## config.mk

```make
export PLATFORM = asap7
export DESIGN_NAME = alu_arbiter_flat
export DESIGN_NICKNAME = d
export VERILOG_FILES = /design/src/rtl/alu_arbiter_if.sv /design/src/rtl/alu_arbiter.sv /design/src/flat_wrapper.sv
export SDC_FILE = /design/constraint.sdc
export NUM_CORES = 1
export LEC_CHECK = 0
export ABC_AREA = 1
export BUFFER_PORTS_ARGS = -buffer_cell BUFx2_ASAP7_75t_R
export CORE_MARGIN = 1
export CORE_UTILIZATION = 26
export CORNER = BC
export DETAILED_ROUTE_END_ITERATION = 6
export PLACE_DENSITY_LB_ADDON = 0.12
export SYNTH_ARGS = -nofsm -noshare
export SYNTH_HDL_FRONTEND = slang
export SYNTH_SLANG_ARGS = --single-unit
```

## constraint.sdc

```tcl
# times in ps, capacitances in fF
create_clock -name CLK -period 250 [get_ports CLK]
set_clock_uncertainty 15 [all_clocks]
set_input_delay 37.5 -clock CLK [delete_from_list [all_inputs] [get_ports CLK]]
set_output_delay 37.5 -clock CLK [all_outputs]
set_load 1 [all_outputs]
```

## src/rtl/alu_arbiter_if.sv

```systemverilog
// Shared types plus the two bus interfaces around alu_arbiter:
//   alu_file_if    - connection to the combinational ALU (tb modport drives it)
//   alu_arbiter_if - the two requesters' request/response channels
package alu_arbiter_pkg;
    typedef logic [31:0] word_t;
    typedef enum logic [3:0] {
        ALU_SLL  = 4'b0000,
        ALU_SRL  = 4'b0001,
        ALU_ADD  = 4'b0010,
        ALU_SUB  = 4'b0011,
        ALU_AND  = 4'b0100,
        ALU_OR   = 4'b0101,
        ALU_XOR  = 4'b0110,
        ALU_NOR  = 4'b0111,
        ALU_SLT  = 4'b1010,
        ALU_SLTU = 4'b1011
    } aluop_t;
endpackage

interface alu_file_if;
    import alu_arbiter_pkg::*;
    word_t  porta;
    word_t  portb;
    aluop_t aluop;
    word_t  outport;
    logic   negative;
    logic   overflow;
    logic   zero;

    modport alu (input porta, portb, aluop, output outport, negative, overflow, zero);
    modport tb  (output porta, portb, aluop, input outport, negative, overflow, zero);
endinterface

interface alu_arbiter_if;
    import alu_arbiter_pkg::*;
    logic       req0_valid, req1_valid;
    logic       req0_ready, req1_ready;
    word_t      req0_porta, req0_portb, req1_porta, req1_portb;
    aluop_t     req0_aluop, req1_aluop;
    logic       rsp0_valid, rsp1_valid;
    logic       rsp0_ready, rsp1_ready;
    word_t      rsp0_result, rsp1_result;
    logic [2:0] rsp0_flags, rsp1_flags;

    // requester side
    modport master (
        output req0_valid, req0_porta, req0_portb, req0_aluop,
        output req1_valid, req1_porta, req1_portb, req1_aluop,
        output rsp0_ready, rsp1_ready,
        input  req0_ready, req1_ready,
        input  rsp0_valid, rsp0_result, rsp0_flags,
        input  rsp1_valid, rsp1_result, rsp1_flags
    );
    // arbiter side
    modport slave (
        input  req0_valid, req0_porta, req0_portb, req0_aluop,
        input  req1_valid, req1_porta, req1_portb, req1_aluop,
        input  rsp0_ready, rsp1_ready,
        output req0_ready, req1_ready,
        output rsp0_valid, rsp0_result, rsp0_flags,
        output rsp1_valid, rsp1_result, rsp1_flags
    );
endinterface

```

## src/rtl/alu_arbiter.sv

```systemverilog
// alu_arbiter: shares one combinational ALU between two requesters
// (0: execute stage, 1: aux unit). Round-robin (RR_EN_P=1) or fixed priority
// with req0 winning (RR_EN_P=0). One result is outstanding at most; it is
// registered at the accepting edge and held until the owner drains it.
// Optional statistics counters are enabled by defining ALU_ARB_STATS_EN.
module alu_arbiter
    import alu_arbiter_pkg::*;
#(
    parameter int unsigned RR_EN_P = 1,
    parameter int unsigned CNT_W   = 16
) (
    input  logic              CLK,
    input  logic              nRST,
    alu_arbiter_if.slave      arb,
    alu_file_if.tb            alu
`ifdef ALU_ARB_STATS_EN
    ,
    output logic [CNT_W-1:0]  grant0_cnt,
    output logic [CNT_W-1:0]  grant1_cnt,
    output logic [CNT_W-1:0]  conflict_cnt
`endif
);

    typedef enum logic [1:0] {IDLE, HOLD0, HOLD1} state_t;

    state_t     state_q, state_d;
    logic       last_grant_q;
    logic       grant0, grant1;
    logic       may_accept;
    logic       hs0, hs1;
    word_t      porta_q, portb_q;
    aluop_t     aluop_q;
    word_t      result0_q, result1_q;
    logic [2:0] flags0_q, flags1_q;

    if (CNT_W < 1) begin : g_cnt_w_check
        $error("alu_arbiter: CNT_W must be at least 1");
    end

    // Grant selection from the valids and the last completed grant
    always_comb begin
        grant0 = 1'b0;
        grant1 = 1'b0;
        if (arb.req0_valid && arb.req1_valid) begin
            if ((RR_EN_P != 0) && (last_grant_q == 1'b0)) grant1 = 1'b1;
            else                                          grant0 = 1'b1;
        end else if (arb.req0_valid) begin
            grant0 = 1'b1;
        end else if (arb.req1_valid) begin
            grant1 = 1'b1;
        end
    end

    // Acceptance: free slot, or the held result drains this very cycle
    always_comb begin
        may_accept = (state_q == IDLE)
                   || ((state_q == HOLD0) && arb.rsp0_ready)
                   || ((state_q == HOLD1) && arb.rsp1_ready);
        arb.req0_ready = may_accept && grant0;
        arb.req1_ready = may_accept && grant1;
        hs0 = arb.req0_valid && arb.req0_ready;
        hs1 = arb.req1_valid && arb.req1_ready;
    end

    // FSM next state: new accept wins over plain drain
    always_comb begin
        state_d = state_q;
        if (hs0)                                  state_d = HOLD0;
        else if (hs1)                             state_d = HOLD1;
        else if ((state_q != IDLE) && may_accept) state_d = IDLE;
    end

    // FSM state and round-robin history
    always_ff @(posedge CLK or negedge nRST) begin
        if (!nRST) begin
            state_q      <= IDLE;
            last_grant_q <= 1'b1;
        end else begin
            state_q <= state_d;
            if (hs0)      last_grant_q <= 1'b0;
            else if (hs1) last_grant_q <= 1'b1;
        end
    end

    // ALU operand mux follows the grant, otherwise replays the last value
    always_comb begin
        alu.porta = porta_q;
        alu.portb = portb_q;
        alu.aluop = aluop_q;
        if (grant0) begin
            alu.porta = arb.req0_porta;
            alu.portb = arb.req0_portb;
            alu.aluop = arb.req0_aluop;
        end else if (grant1) begin
            alu.porta = arb.req1_porta;
            alu.portb = arb.req1_portb;
            alu.aluop = arb.req1_aluop;
        end
    end

    // Remember the mux value so an ungranted cycle does not toggle the ALU
    always_ff @(posedge CLK or negedge nRST) begin
        if (!nRST) begin
            porta_q <= '0;
            portb_q <= '0;
            aluop_q <= ALU_ADD;
        end else begin
            porta_q <= alu.porta;
            portb_q <= alu.portb;
            aluop_q <= alu.aluop;
        end
    end

    // Capture ALU result and flags for the requester that handshook
    always_ff @(posedge CLK or negedge nRST) begin
        if (!nRST) begin
            result0_q <= '0;
            result1_q <= '0;
            flags0_q  <= '0;
            flags1_q  <= '0;
        end else begin
            if (hs0) begin
                result0_q <= alu.outport;
                flags0_q  <= {alu.negative, alu.overflow, alu.zero};
            end
            if (hs1) begin
                result1_q <= alu.outport;
                flags1_q  <= {alu.negative, alu.overflow, alu.zero};
            end
        end
    end

    // Response channel outputs; valid only toward the owner
    always_comb begin
        arb.rsp0_valid  = (state_q == HOLD0);
        arb.rsp1_valid  = (state_q == HOLD1);
        arb.rsp0_result = result0_q;
        arb.rsp1_result = result1_q;
        arb.rsp0_flags  = flags0_q;
        arb.rsp1_flags  = flags1_q;
    end

`ifdef ALU_ARB_STATS_EN
    // Saturating grant and contention statistics
    always_ff @(posedge CLK or negedge nRST) begin
        if (!nRST) begin
            grant0_cnt   <= '0;
            grant1_cnt   <= '0;
            conflict_cnt <= '0;
        end else begin
            if (hs0 && (grant0_cnt != '1)) grant0_cnt <= grant0_cnt + 1'b1;
            if (hs1 && (grant1_cnt != '1)) grant1_cnt <= grant1_cnt + 1'b1;
            if (arb.req0_valid && arb.req1_valid && may_accept && (conflict_cnt != '1))
                conflict_cnt <= conflict_cnt + 1'b1;
        end
    end
`endif

endmodule

```

## src/flat_wrapper.sv

```systemverilog
// flat-port wrapper written by rule: the top's interface ports become plain ports
module alu_arbiter_flat import alu_arbiter_pkg::*;
#(
    parameter int unsigned RR_EN_P = 1,
    parameter int unsigned CNT_W   = 16
)
  (CLK, nRST, arb_req0_valid, arb_req0_porta, arb_req0_portb, arb_req0_aluop, arb_req1_valid, arb_req1_porta, arb_req1_portb, arb_req1_aluop, arb_rsp0_ready, arb_rsp1_ready, arb_req0_ready, arb_req1_ready, arb_rsp0_valid, arb_rsp0_result, arb_rsp0_flags, arb_rsp1_valid, arb_rsp1_result, arb_rsp1_flags, alu_porta, alu_portb, alu_aluop, alu_outport, alu_negative, alu_overflow, alu_zero);
  alu_arbiter_if arb_i ();
  alu_file_if alu_i ();
  input  logic CLK;
  input  logic nRST;
  input wire logic [$bits(arb_i.req0_valid)-1:0] arb_req0_valid;
  input wire logic [$bits(arb_i.req0_porta)-1:0] arb_req0_porta;
  input wire logic [$bits(arb_i.req0_portb)-1:0] arb_req0_portb;
  input wire logic [$bits(arb_i.req0_aluop)-1:0] arb_req0_aluop;
  input wire logic [$bits(arb_i.req1_valid)-1:0] arb_req1_valid;
  input wire logic [$bits(arb_i.req1_porta)-1:0] arb_req1_porta;
  input wire logic [$bits(arb_i.req1_portb)-1:0] arb_req1_portb;
  input wire logic [$bits(arb_i.req1_aluop)-1:0] arb_req1_aluop;
  input wire logic [$bits(arb_i.rsp0_ready)-1:0] arb_rsp0_ready;
  input wire logic [$bits(arb_i.rsp1_ready)-1:0] arb_rsp1_ready;
  output wire logic [$bits(arb_i.req0_ready)-1:0] arb_req0_ready;
  output wire logic [$bits(arb_i.req1_ready)-1:0] arb_req1_ready;
  output wire logic [$bits(arb_i.rsp0_valid)-1:0] arb_rsp0_valid;
  output wire logic [$bits(arb_i.rsp0_result)-1:0] arb_rsp0_result;
  output wire logic [$bits(arb_i.rsp0_flags)-1:0] arb_rsp0_flags;
  output wire logic [$bits(arb_i.rsp1_valid)-1:0] arb_rsp1_valid;
  output wire logic [$bits(arb_i.rsp1_result)-1:0] arb_rsp1_result;
  output wire logic [$bits(arb_i.rsp1_flags)-1:0] arb_rsp1_flags;
  output wire logic [$bits(alu_i.porta)-1:0] alu_porta;
  output wire logic [$bits(alu_i.portb)-1:0] alu_portb;
  output wire logic [$bits(alu_i.aluop)-1:0] alu_aluop;
  input wire logic [$bits(alu_i.outport)-1:0] alu_outport;
  input wire logic [$bits(alu_i.negative)-1:0] alu_negative;
  input wire logic [$bits(alu_i.overflow)-1:0] alu_overflow;
  input wire logic [$bits(alu_i.zero)-1:0] alu_zero;
  assign arb_i.req0_valid = arb_req0_valid;
  assign arb_i.req0_porta = arb_req0_porta;
  assign arb_i.req0_portb = arb_req0_portb;
  assign arb_i.req0_aluop = arb_req0_aluop;
  assign arb_i.req1_valid = arb_req1_valid;
  assign arb_i.req1_porta = arb_req1_porta;
  assign arb_i.req1_portb = arb_req1_portb;
  assign arb_i.req1_aluop = arb_req1_aluop;
  assign arb_i.rsp0_ready = arb_rsp0_ready;
  assign arb_i.rsp1_ready = arb_rsp1_ready;
  assign arb_req0_ready = arb_i.req0_ready;
  assign arb_req1_ready = arb_i.req1_ready;
  assign arb_rsp0_valid = arb_i.rsp0_valid;
  assign arb_rsp0_result = arb_i.rsp0_result;
  assign arb_rsp0_flags = arb_i.rsp0_flags;
  assign arb_rsp1_valid = arb_i.rsp1_valid;
  assign arb_rsp1_result = arb_i.rsp1_result;
  assign arb_rsp1_flags = arb_i.rsp1_flags;
  assign alu_porta = alu_i.porta;
  assign alu_portb = alu_i.portb;
  assign alu_aluop = alu_i.aluop;
  assign alu_i.outport = alu_outport;
  assign alu_i.negative = alu_negative;
  assign alu_i.overflow = alu_overflow;
  assign alu_i.zero = alu_zero;
  alu_arbiter #(.RR_EN_P(RR_EN_P), .CNT_W(CNT_W)) u_core (.CLK(CLK), .nRST(nRST), .arb(arb_i), .alu(alu_i));
endmodule
```

==> results of run 1 <==
-- cells by family after synthesis --
family,after synthesis
AOI/OAI and AO/OA,284
buffers and inverters,145
DFF,141
other,1
and+or+nand+nor,212
-- worst max-delay path, stage by stage (launching register included) --
cell	delay [ps]
DFFASRHQNx1	43
INVx1	9
OAI21x1	19
INVx3	16
BUFx6f	21
NAND2x1	18
OAI21x1	12
BUFx2	16
-- placed cells by master, fill, tap and decap left out --
master | Yosys | final
INVx2 | 37 | 36
BUFx4f | 1 | 2
BUFx8 | 0 | 7
NOR2x2 | 69 | 69
NAND2x2 | 2 | 5
INVx3 | 0 | 2
AND2x2 | 69 | 43
OAI21x1 | 140 | 140
AOI21x1 | 72 | 72
DFFASRHQNx1 | 141 | 141
BUFx6f | 1 | 21
AO21x1 | 1 | 1
INVx4 | 0 | 1
AND2x4 | 0 | 26
TIEHIx1 | 1 | 141
AOI211x1 | 71 | 71
BUFx3 | 13 | 61
INVx1 | 42 | 41
BUFx2 | 44 | 748
BUFx16f | 0 | 17
BUFx10 | 0 | 2
NOR2x1 | 2 | 2
NAND2x1 | 70 | 67
BUFx12 | 0 | 5
BUFx4 | 0 | 2
BUFx12f | 7 | 6
-- final timing paths --
check | startpoint | to | cells after the start
max | u_core.last_grant_q | alu_porta[21] | 7
min | arb_req1_porta[8] | u_core.porta_q[8] | 5
max reg2reg | u_core.last_grant_q | u_core.arb.rsp1_result[24] | 8
min reg2reg | u_core.arb.rsp0_flags[2] | u_core.arb.rsp0_flags[2] | 3
max in group asynchronous | nRST | u_core.aluop_q[1] | 5
min in group asynchronous | nRST | u_core.last_grant_q | 4
-- sequential cells by signal (all words and copies together), names as in the netlist --
| signal | count |
|---|---|
| u_core.arb.rsp0_result | 32 |
| u_core.arb.rsp1_result | 32 |
| u_core.porta_q | 32 |
| u_core.portb_q | 32 |
| u_core.aluop_q | 4 |
| u_core.arb.rsp0_flags | 3 |
| u_core.arb.rsp1_flags | 3 |
| u_core.state_q | 2 |
| u_core.last_grant_q | 1 |
-- cell type report --
type                    count  area (um^2)  share of cell area
clock buffers              31         7.74              0.0381
clock inverters             1       0.0875            0.000430
inverters                  79         4.04              0.0199
flip-flops and latches    141         53.5               0.263
multi-input cells         496         61.6               0.303
repair buffers            840         65.4               0.322
well taps                 160         4.67              0.0230
tie cells                 141         6.17              0.0303
-- Yosys cell counts (all sizes together) --
master,count,area [um^2]
DFFASRHQN,141,53.5
OAI21,140,16.3
INV,79,3.99
AOI21,72,8.40
NAND2,72,6.42
AOI211,71,12.4
NOR2,71,10.2
AND2,69,6.04
BUF,66,6.44
AO21,1,0.0875
TIEHI,1,0.0437
-- metrics by stage --
step | hold WS [ps] | area [um^2] | setup WS [ps]
floorplan | -3.29 | 130 | 36.6
global placement | 32.4 | 157 | 17.1
detailed placement | 31.9 | 157 | 18.8
CTS | -25.6 | 189 | -28.3
global route | 0.117 | 203 | -37.3
finish | 2.11 | 203 | -26.4
-- report_power, final --
part / internal [mW] / switching (mW)
logic: 0.324 / 0.281
registers: 0.614 / 0.0132
clock network: 0.870 / 0.400
-- routing by layer --
metal  vias up  share of wire
M1        4294              -
M2        6008           0.37
M3         547           0.49
M4         201          0.086
M5           0          0.053
M6           0              0
M7           -              0
-- repair_timing --
item                                    CTS  global route
cloned                                    3             3
endpoints found under the setup margin   70            70
setup buffers                            13             6
resized for setup                        28            48
pin swaps                                 3            11
hold endpoints to repair                161            83
hold buffers                            289           155
==> impl_metrics.yaml, run 1 <==
critical_path:
  cp.arrival_ps: 224
  required_ps: 198
  rrSetupSlack_ps: 13
  start_kind: "flip-flop"
  criticalPathCategory: "flip-flop to primary output"
  path_max_fanout: 14
  end_kind: "primary output"
power_and_ir_drop:
  power_mw: 2.50
  powerDensity_nw_per_um2: 12300
  leakage_nw: 111
  vdd_ir_drop_max_v: 0.00725
layout:
  layout.nets: 1893
  syn_to_final_growth_pct: 64.1
  finalNonFillerCells: 1889
  nFillCells: 2467
  num_antenna_cells: 0
  drive_gt1_frac: 0.609
  fin_util: 0.432
global_routing:
  use_m3: 0.165
  busiest_layer: "M2"
  grt_pass1_wl_um: 5740
  gr-usage-m4: 0.0408
  grt_max_degree: 44
  grt_util_m2: 0.172
  grt_pass1_vias: 10326
  grt_remaining_overflow: 0
  track_usage: 0.0837
logic_synthesis:
  yosysSeqAreaShare: 0.432
  synth_compound_area_frac: 0.301
  synth.cell_area_um2: 124
  synth_fa_ha_area_frac: 0
  synth-seq-cells: 141
  ys_warn_count: 1
  syn_area_per_cell_um2: 0.158
  synthSimpleGateAreaFrac: 0.183
  synth_cells: 783
  synth_comb_area_leader: "compound AO/OA/AOI/OAI gates"
  synth_xor_area_frac: 0
  yosys.cell_types.count: 18
floorplan:
  die_h_um: 23.8
  fp-row-count: 80
  ios: 319
  die_w_um: 23.8
  die_area_um2: 568
  start_util: 0.263
  coreArea_um2: 470
detailed_routing:
  firstDrtPassIters: 4
  wl_m2_um: 1470
  drt_iter0_markers: 137
  detail-route-antenna-nets: 0
  wl_m3_um: 1930
  vias: 11050
  wl_per_cell_um: 2.09
  wl_m4_um: 338
  detail_route.vias_per_cell: 5.85
  drc: 0
  drt_wl_total_um: 3940
placement:
  portBuffers: 318
  placed_cells: 1388
  gp_congestion: 0.544
  dp_hpwl_um: 2760
sta:
  rsz0062_at_grt: "yes"
  setup_viol: 69
  worst_pin_slew_ps: 109
  max_slew_margin: 0.660
  hold_viol_final: 0
  setup_ws_ps: -26.4
  finalCriticalPeriod_ps: 276
  fmax_mhz: 3620
  fin_crit_sh: 1.11
  maxSlewViolCount: 0
  tns_ps: -1447
hold_path:
  hp-class: "input pin to flip-flop"
clock_tree:
  cts_sinks: 141
  cts.htree.levels: 4
  cts_root_buf: "BUFx8"
  clock_latency_ps: 60
  numCtsBuffers: 17
  cts_buffer_depth: 2
  cts_tree: "done"
  clk_pin_slew_worst_paths_ps: 11
outcome:
  violations: "negative setup slack"
  status: "finished, violations left"
job:
  maxCapViolations: 0
Note: power is estimated with default switching activity, not from simulation.
==> inputs of run 2 (changes only) <==
==> constraint.sdc (replaced) <==
# times in ps, capacitances in fF
create_clock -name CLK -period 305 [get_ports CLK]
set_clock_uncertainty 15 [all_clocks]
set_input_delay 45.75 -clock CLK [delete_from_list [all_inputs] [get_ports CLK]]
set_output_delay 45.75 -clock CLK [all_outputs]
set_load 1 [all_outputs]
==> impl_metrics.yaml, run 2 (synthesis results as in run 1) <==
outcome:
  status: "completed"
clock_tree:
  cts_buffer_depth: 2
  clk_pin_slew_worst_paths_ps: 11
  cts_root_buf: "BUFx8"
  cts_sinks: 141
  numCtsBuffers: 17
  cts.htree.levels: 4
  cts_tree: "done"
  clock_latency_ps: 71
placement:
  portBuffers: 318
  gp_congestion: 0.547
  dpl-instance-area_um2: 155
  dp_hpwl_um: 2610
  placed_cells: 1363
  place_ws_ps: 21.1
layout:
  finalNonFillerCells: 1799
  drive_gt1_frac: 0.600
  fin_util: 0.415
  syn_to_final_growth_pct: 57.6
  final_area_um2: 195
  nFillCells: 2444
  final_cell_mix: "BUFx2 (684), DFFASRHQNx1 (141), TIEHIx1 (141)"
  layout.nets: 1803
  num_antenna_cells: 0
  final_common_cell: "BUFx2"
power_and_ir_drop:
  vdd_ir_drop_max_v: 0.00598
  power_mw: 1.93
  powerDensity_nw_per_um2: 9870
  leakage_nw: 103
sta:
  maxSlewViolCount: 0
  finalCriticalPeriod_ps: 297
  worst_pin_slew_ps: 164
  hold-worst-slack_ps: 2.46
  fmax_mhz: 3370
  fin_crit_sh: 0.973
  rsz0062_at_grt: "yes"
  setup_ws_ps: 8.15
  max_slew_margin: 0.487
  tns_ps: 0
  setup_viol: 0
  hold_viol_final: 0
critical_path:
  path_cells: "INVx1 > OAI21x1 > INVx3 > BUFx10 > NAND2x2 > OAI21x1 > BUFx2"
  cp.arrival_ps: 236
  crit_slowest_cell: "DFFASRHQNx1"
  slowest_delay_ps: 45
  end_kind: "primary output"
  required_ps: 244
  path_max_fanout: 28
  start_kind: "flip-flop"
  crit_top_cell: "OAI21x1"
  crit_family: "buffers and inverters"
  path_buf_inv: 4
  criticalPathCategory: "flip-flop to primary output"
job:
  maxCapViolations: 0
floorplan:
  fp-row-count: 80
  start_util: 0.263
  die_area_um2: 568
  coreArea_um2: 470
  ios: 319
  die_h_um: 23.8
  die_w_um: 23.8
detailed_routing:
  detail-route-antenna-nets: 0
  wl_per_cell_um: 2.17
  drt_wl_total_um: 3910
  detail_route.vias_per_cell: 6.00
  drc: 0
  vias: 10790
  firstDrtPassIters: 4
  drt_iter0_markers: 146
global_routing:
  grt_pass1_vias: 10389
  grt_remaining_overflow: 0
  grt_max_degree: 69
  grt_pass1_wl_um: 5770
  track_usage: 0.0837
hold_path:
  hp-class: "input pin to flip-flop"
==> run 2: final cells by class <==
cell class / instances / area, um^2 / share of cell area
multi-input cells: 496 / 62.0 / 0.318
repair buffers: 750 / 58.1 / 0.297
flip-flops and latches: 141 / 53.5 / 0.274
clock buffers: 27 / 6.44 / 0.0330
tie cells: 141 / 6.17 / 0.0316
well taps: 160 / 4.67 / 0.0239
inverters: 79 / 4.04 / 0.0207
clock inverters: 5 / 0.379 / 0.00194
==> run 2: power by group <==
| group | switching [mW] | leakage, nW | internal [mW] | total (mW) |
|---|---|---|---|---|
| sequential | 0.00960 | 15.2 | 0.503 | 0.513 |
| combinational | 0.230 | 81.6 | 0.252 | 0.482 |
| clock | 0.332 | 6.50 | 0.599 | 0.931 |
| total | 0.572 | 103 | 1.35 | 1.93 |
==> run 2: path summary, 6_finish.rpt <==
| path | startpoint | cells after the start | to | slack (ps) |
|---|---|---|---|---|
| worst max-delay path | u_core.last_grant_q | 7 | alu_portb[20] | 8 |
| worst min register to register | u_core.arb.rsp0_flags[2] | 3 | u_core.arb.rsp0_flags[2] | 34 |
| min in group asynchronous | nRST | 5 | u_core.aluop_q[1] | 8 |
| max in group asynchronous | nRST | 6 | u_core.porta_q[29] | 187 |
| worst min-delay path | arb_req1_portb[14] | 5 | u_core.portb_q[14] | 2 |
| worst max register to register | u_core.state_q[0] | 5 | u_core.arb.rsp0_result[27] | 62 |
==> run 2: what timing repair did <==
item                       4_1_cts  5_1_grt
hold endpoints to repair       170       84
setup buffers                    3       34
setup endpoints to repair       70       56
cloned                           0        2
hold buffers                   280       86
gates resized for setup          7       61
pin swaps                        1       11
==> run 2: routing by layer <==
metal	vias to the layer above	track usage	wire (um)	part of all wire
M2	5921	0.170	1470	0.38
M3	551	0.163	1890	0.48
M7	-	0	0	0
M4	204	0.0396	328	0.084
M1	4114	-	-	-
M5	0	0.0408	220	0.056
M6	0	0	0	0
==> run 2: worst reg2reg max path: stages (launching register included) <==
cell and delay (ps):
DFFASRHQNx1 58, OAI21x1 27, NAND2x2 22, BUFx6f 29
AOI21x1 55, NOR2x2 10
==> inputs of run 3 (changes only) <==
--- a/config.mk
+++ b/config.mk
@@ -5,8 +5,8 @@
 export SDC_FILE = /design/constraint.sdc
 export NUM_CORES = 1
 export LEC_CHECK = 0
-export ABC_AREA = 1
 export BUFFER_PORTS_ARGS = -buffer_cell BUFx2_ASAP7_75t_R
+export CAP_MARGIN = 15
 export CORE_MARGIN = 1
 export CORE_UTILIZATION = 26
 export CORNER = BC
==> impl_metrics.yaml, run 3 <==
clock_tree:
  cts_root_buf: "BUFx4"
  clock_latency_ps: 68
  clk_pin_slew_worst_paths_ps: 12
  cts_buffer_depth: 2
  cts_tree: "done"
  cts_sinks: 141
  numCtsBuffers: 17
  cts.htree.levels: 4
global_routing:
  grt_remaining_overflow: 0
  grt_max_degree: 64
  grt_pass1_vias: 8021
  grt_pass1_wl_um: 4300
  track_usage: 0.0794
sta:
  fmax_mhz: 3430
  fin_crit_sh: 0.957
  setup_ws_ps: 13.3
  finalCriticalPeriod_ps: 292
  setup_viol: 0
  tns_ps: 0
  hold_viol_final: 0
  max_slew_margin: 0.670
  rsz0062_at_grt: "no"
  worst_pin_slew_ps: 106
  maxSlewViolCount: 0
logic_synthesis:
  synth_ff_type: "DFFASRHQNx1"
  ys_warn_count: 1
  synth-seq-cells: 141
  syn_area_per_cell_um2: 0.165
  synth_top_area_share: 0.583
  yosysSeqAreaShare: 0.583
  yosysMostFrequentCell: "DFFASRHQNx1"
  ys_async_sr_fraction: 1.00
  synth_cells: 555
  synth.cell_area_um2: 91.6
  yosys.cell_types.count: 20
  netlist.top_cell.by_area: "DFFASRHQNx1"
  synth.top_cells.by_area: "DFFASRHQNx1 (58%), AO221x1 (11%), AO21x2 (6.7%), NOR2x1 (6.6%), AND3x1 (6.5%)"
  synth_common_cells: "DFFASRHQNx1 (141), INVx1 (76), NOR2x1 (69)"
layout:
  num_antenna_cells: 0
  syn_to_final_growth_pct: 69.5
  layout.area.seq_um2: 53.5
  final_cell_mix: "BUFx2 (668), DFFASRHQNx1 (141), TIEHIx1 (141)"
  layout.nets: 1543
  nFillCells: 1816
  final_common_cell: "BUFx2"
  multi_input_area_um2: 30.7
  drive_gt1_frac: 0.579
  fin_util: 0.445
critical_path:
  r2r-start: "u_core.state_q[1]"
  cp.arrival_ps: 231
  start_kind: "flip-flop"
  end_kind: "primary output"
  path_max_fanout: 21
  slowest_delay_ps: 42
  crit_family: "buffers and inverters"
  path_cells: "AND2x2 > NOR2x2 > BUFx3 > BUFx4f > AO221x1 > BUFx2"
  path_buf_inv: 3
  required_ps: 244
  crit_slowest_cell: "DFFASRHQNx1"
  criticalPathCategory: "flip-flop to primary output"
  cp.depth: 6
  rrSetupSlack_ps: 60
  worstRegToRegCells: 6
  worst_r2r_endpoint: "u_core.arb.rsp0_result[5]"
  startpoint: "u_core.last_grant_q"
job:
  maxCapViolations: 0
detailed_routing:
  firstDrtPassIters: 4
  detail_route.vias_per_cell: 6.00
  vias: 9097
  wl_per_cell_um: 1.98
  drt_wl_total_um: 3000
  drc: 0
  detail-route-antenna-nets: 0
  drt_iter0_markers: 350
placement:
  portBuffers: 318
  dp_hpwl_um: 1990
  place_ws_ps: 53.7
  gp_congestion: 0.550
power_and_ir_drop:
  power_mw: 1.61
  vdd_ir_drop_max_v: 0.00567
  leakage_nw: 76.0
  powerDensity_nw_per_um2: 10400
floorplan:
  die_w_um: 20.8
  fp-row-count: 69
  ios: 319
  die_area_um2: 431
  start_util: 0.262
  coreArea_um2: 349
  die_h_um: 20.8
hold_path:
  hp-start: "arb_req0_aluop[2]"
  min_to: "u_core.aluop_q[2]"
  hold_depth: 4
  hp-class: "input pin to flip-flop"
outcome:
  status: "completed"
run 3: cell count changes after synthesis, sizes merged, moves of 22 or more:
cell,delta
NAND2,-70
AOI211,-71
AO21,+73
BUF,-22
AO221,+67
AND2,-67
AOI21,-69
OAI21,-139
AND3,+68
run 3: area by class of cell:
cell class | instances | share of cell area
sequential | 141 | 0.344
timing repair buffer | 696 | 0.335
multi-input combinational | 292 | 0.198
tie | 141 | 0.0397
clock buffer | 25 | 0.0319
tap | 138 | 0.0259
inverter | 77 | 0.0218
clock inverter | 7 | 0.00357
run 3: metrics by stage:
stage | hold WS, ps | std cells | instance area, um^2
floorplan | 4.96 | 695 | 97.7
global placement | 28.6 | 1128 | 123
detailed placement | 28.5 | 1128 | 123
CTS | -15.4 | 1396 | 146
global route | 2.99 | 1517 | 155
finish | 6.94 | 1517 | 155
run 3: worst max path at each step:
stage,endpoint,slack [ps]
final,alu_porta[8],13
after floorplan,alu_aluop[0],97
after detailed placement,alu_porta[11],54
after global routing,alu_porta[2],0.3
after CTS,arb_req0_ready,3
after global placement,alu_porta[2],53
run 3: report_power, final:
group	leakage, nW	switching (mW)	internal (mW)
sequential	15.2	0.0146	0.503
clock	5.09	0.289	0.466
combinational	55.7	0.145	0.193
total	76.0	0.449	1.16
run 3: routing by layer:
metal  share of wire  global-route usage  routed length (um)  up-vias
M1                 -                   -                   -     3388
M2              0.38               0.178                1150     4825
M3              0.44               0.141                1330      723
M4              0.12              0.0436                 373      161
M5             0.050              0.0310                 151        0
M6                 0                   0                   0        0
M7                 0                   0                   0        -
run 3: logic make-up after synthesis:
kind of cell | Yosys count | synth area share
AOI/OAI and AO/OA | 149 | 0.197
and+or+nand+nor | 143 | 0.138
buffers and inverters | 121 | 0.0812
DFF | 141 | 0.583
other | 1 | 0.000477
run 3: tightest hold or removal path, cell delays in order:
cell and delay, ps:
BUFx2 11, AO32x1 17, AO21x1 14, BUFx2 13
run 3: repair_timing:
item	4_1_cts	5_1_grt
hold buffers	234	116
resized for setup	1	5
cloned	0	1
pin swaps	1	4
endpoints found under the setup margin	42	62
endpoints found under the hold margin	172	101
setup buffers	2	4
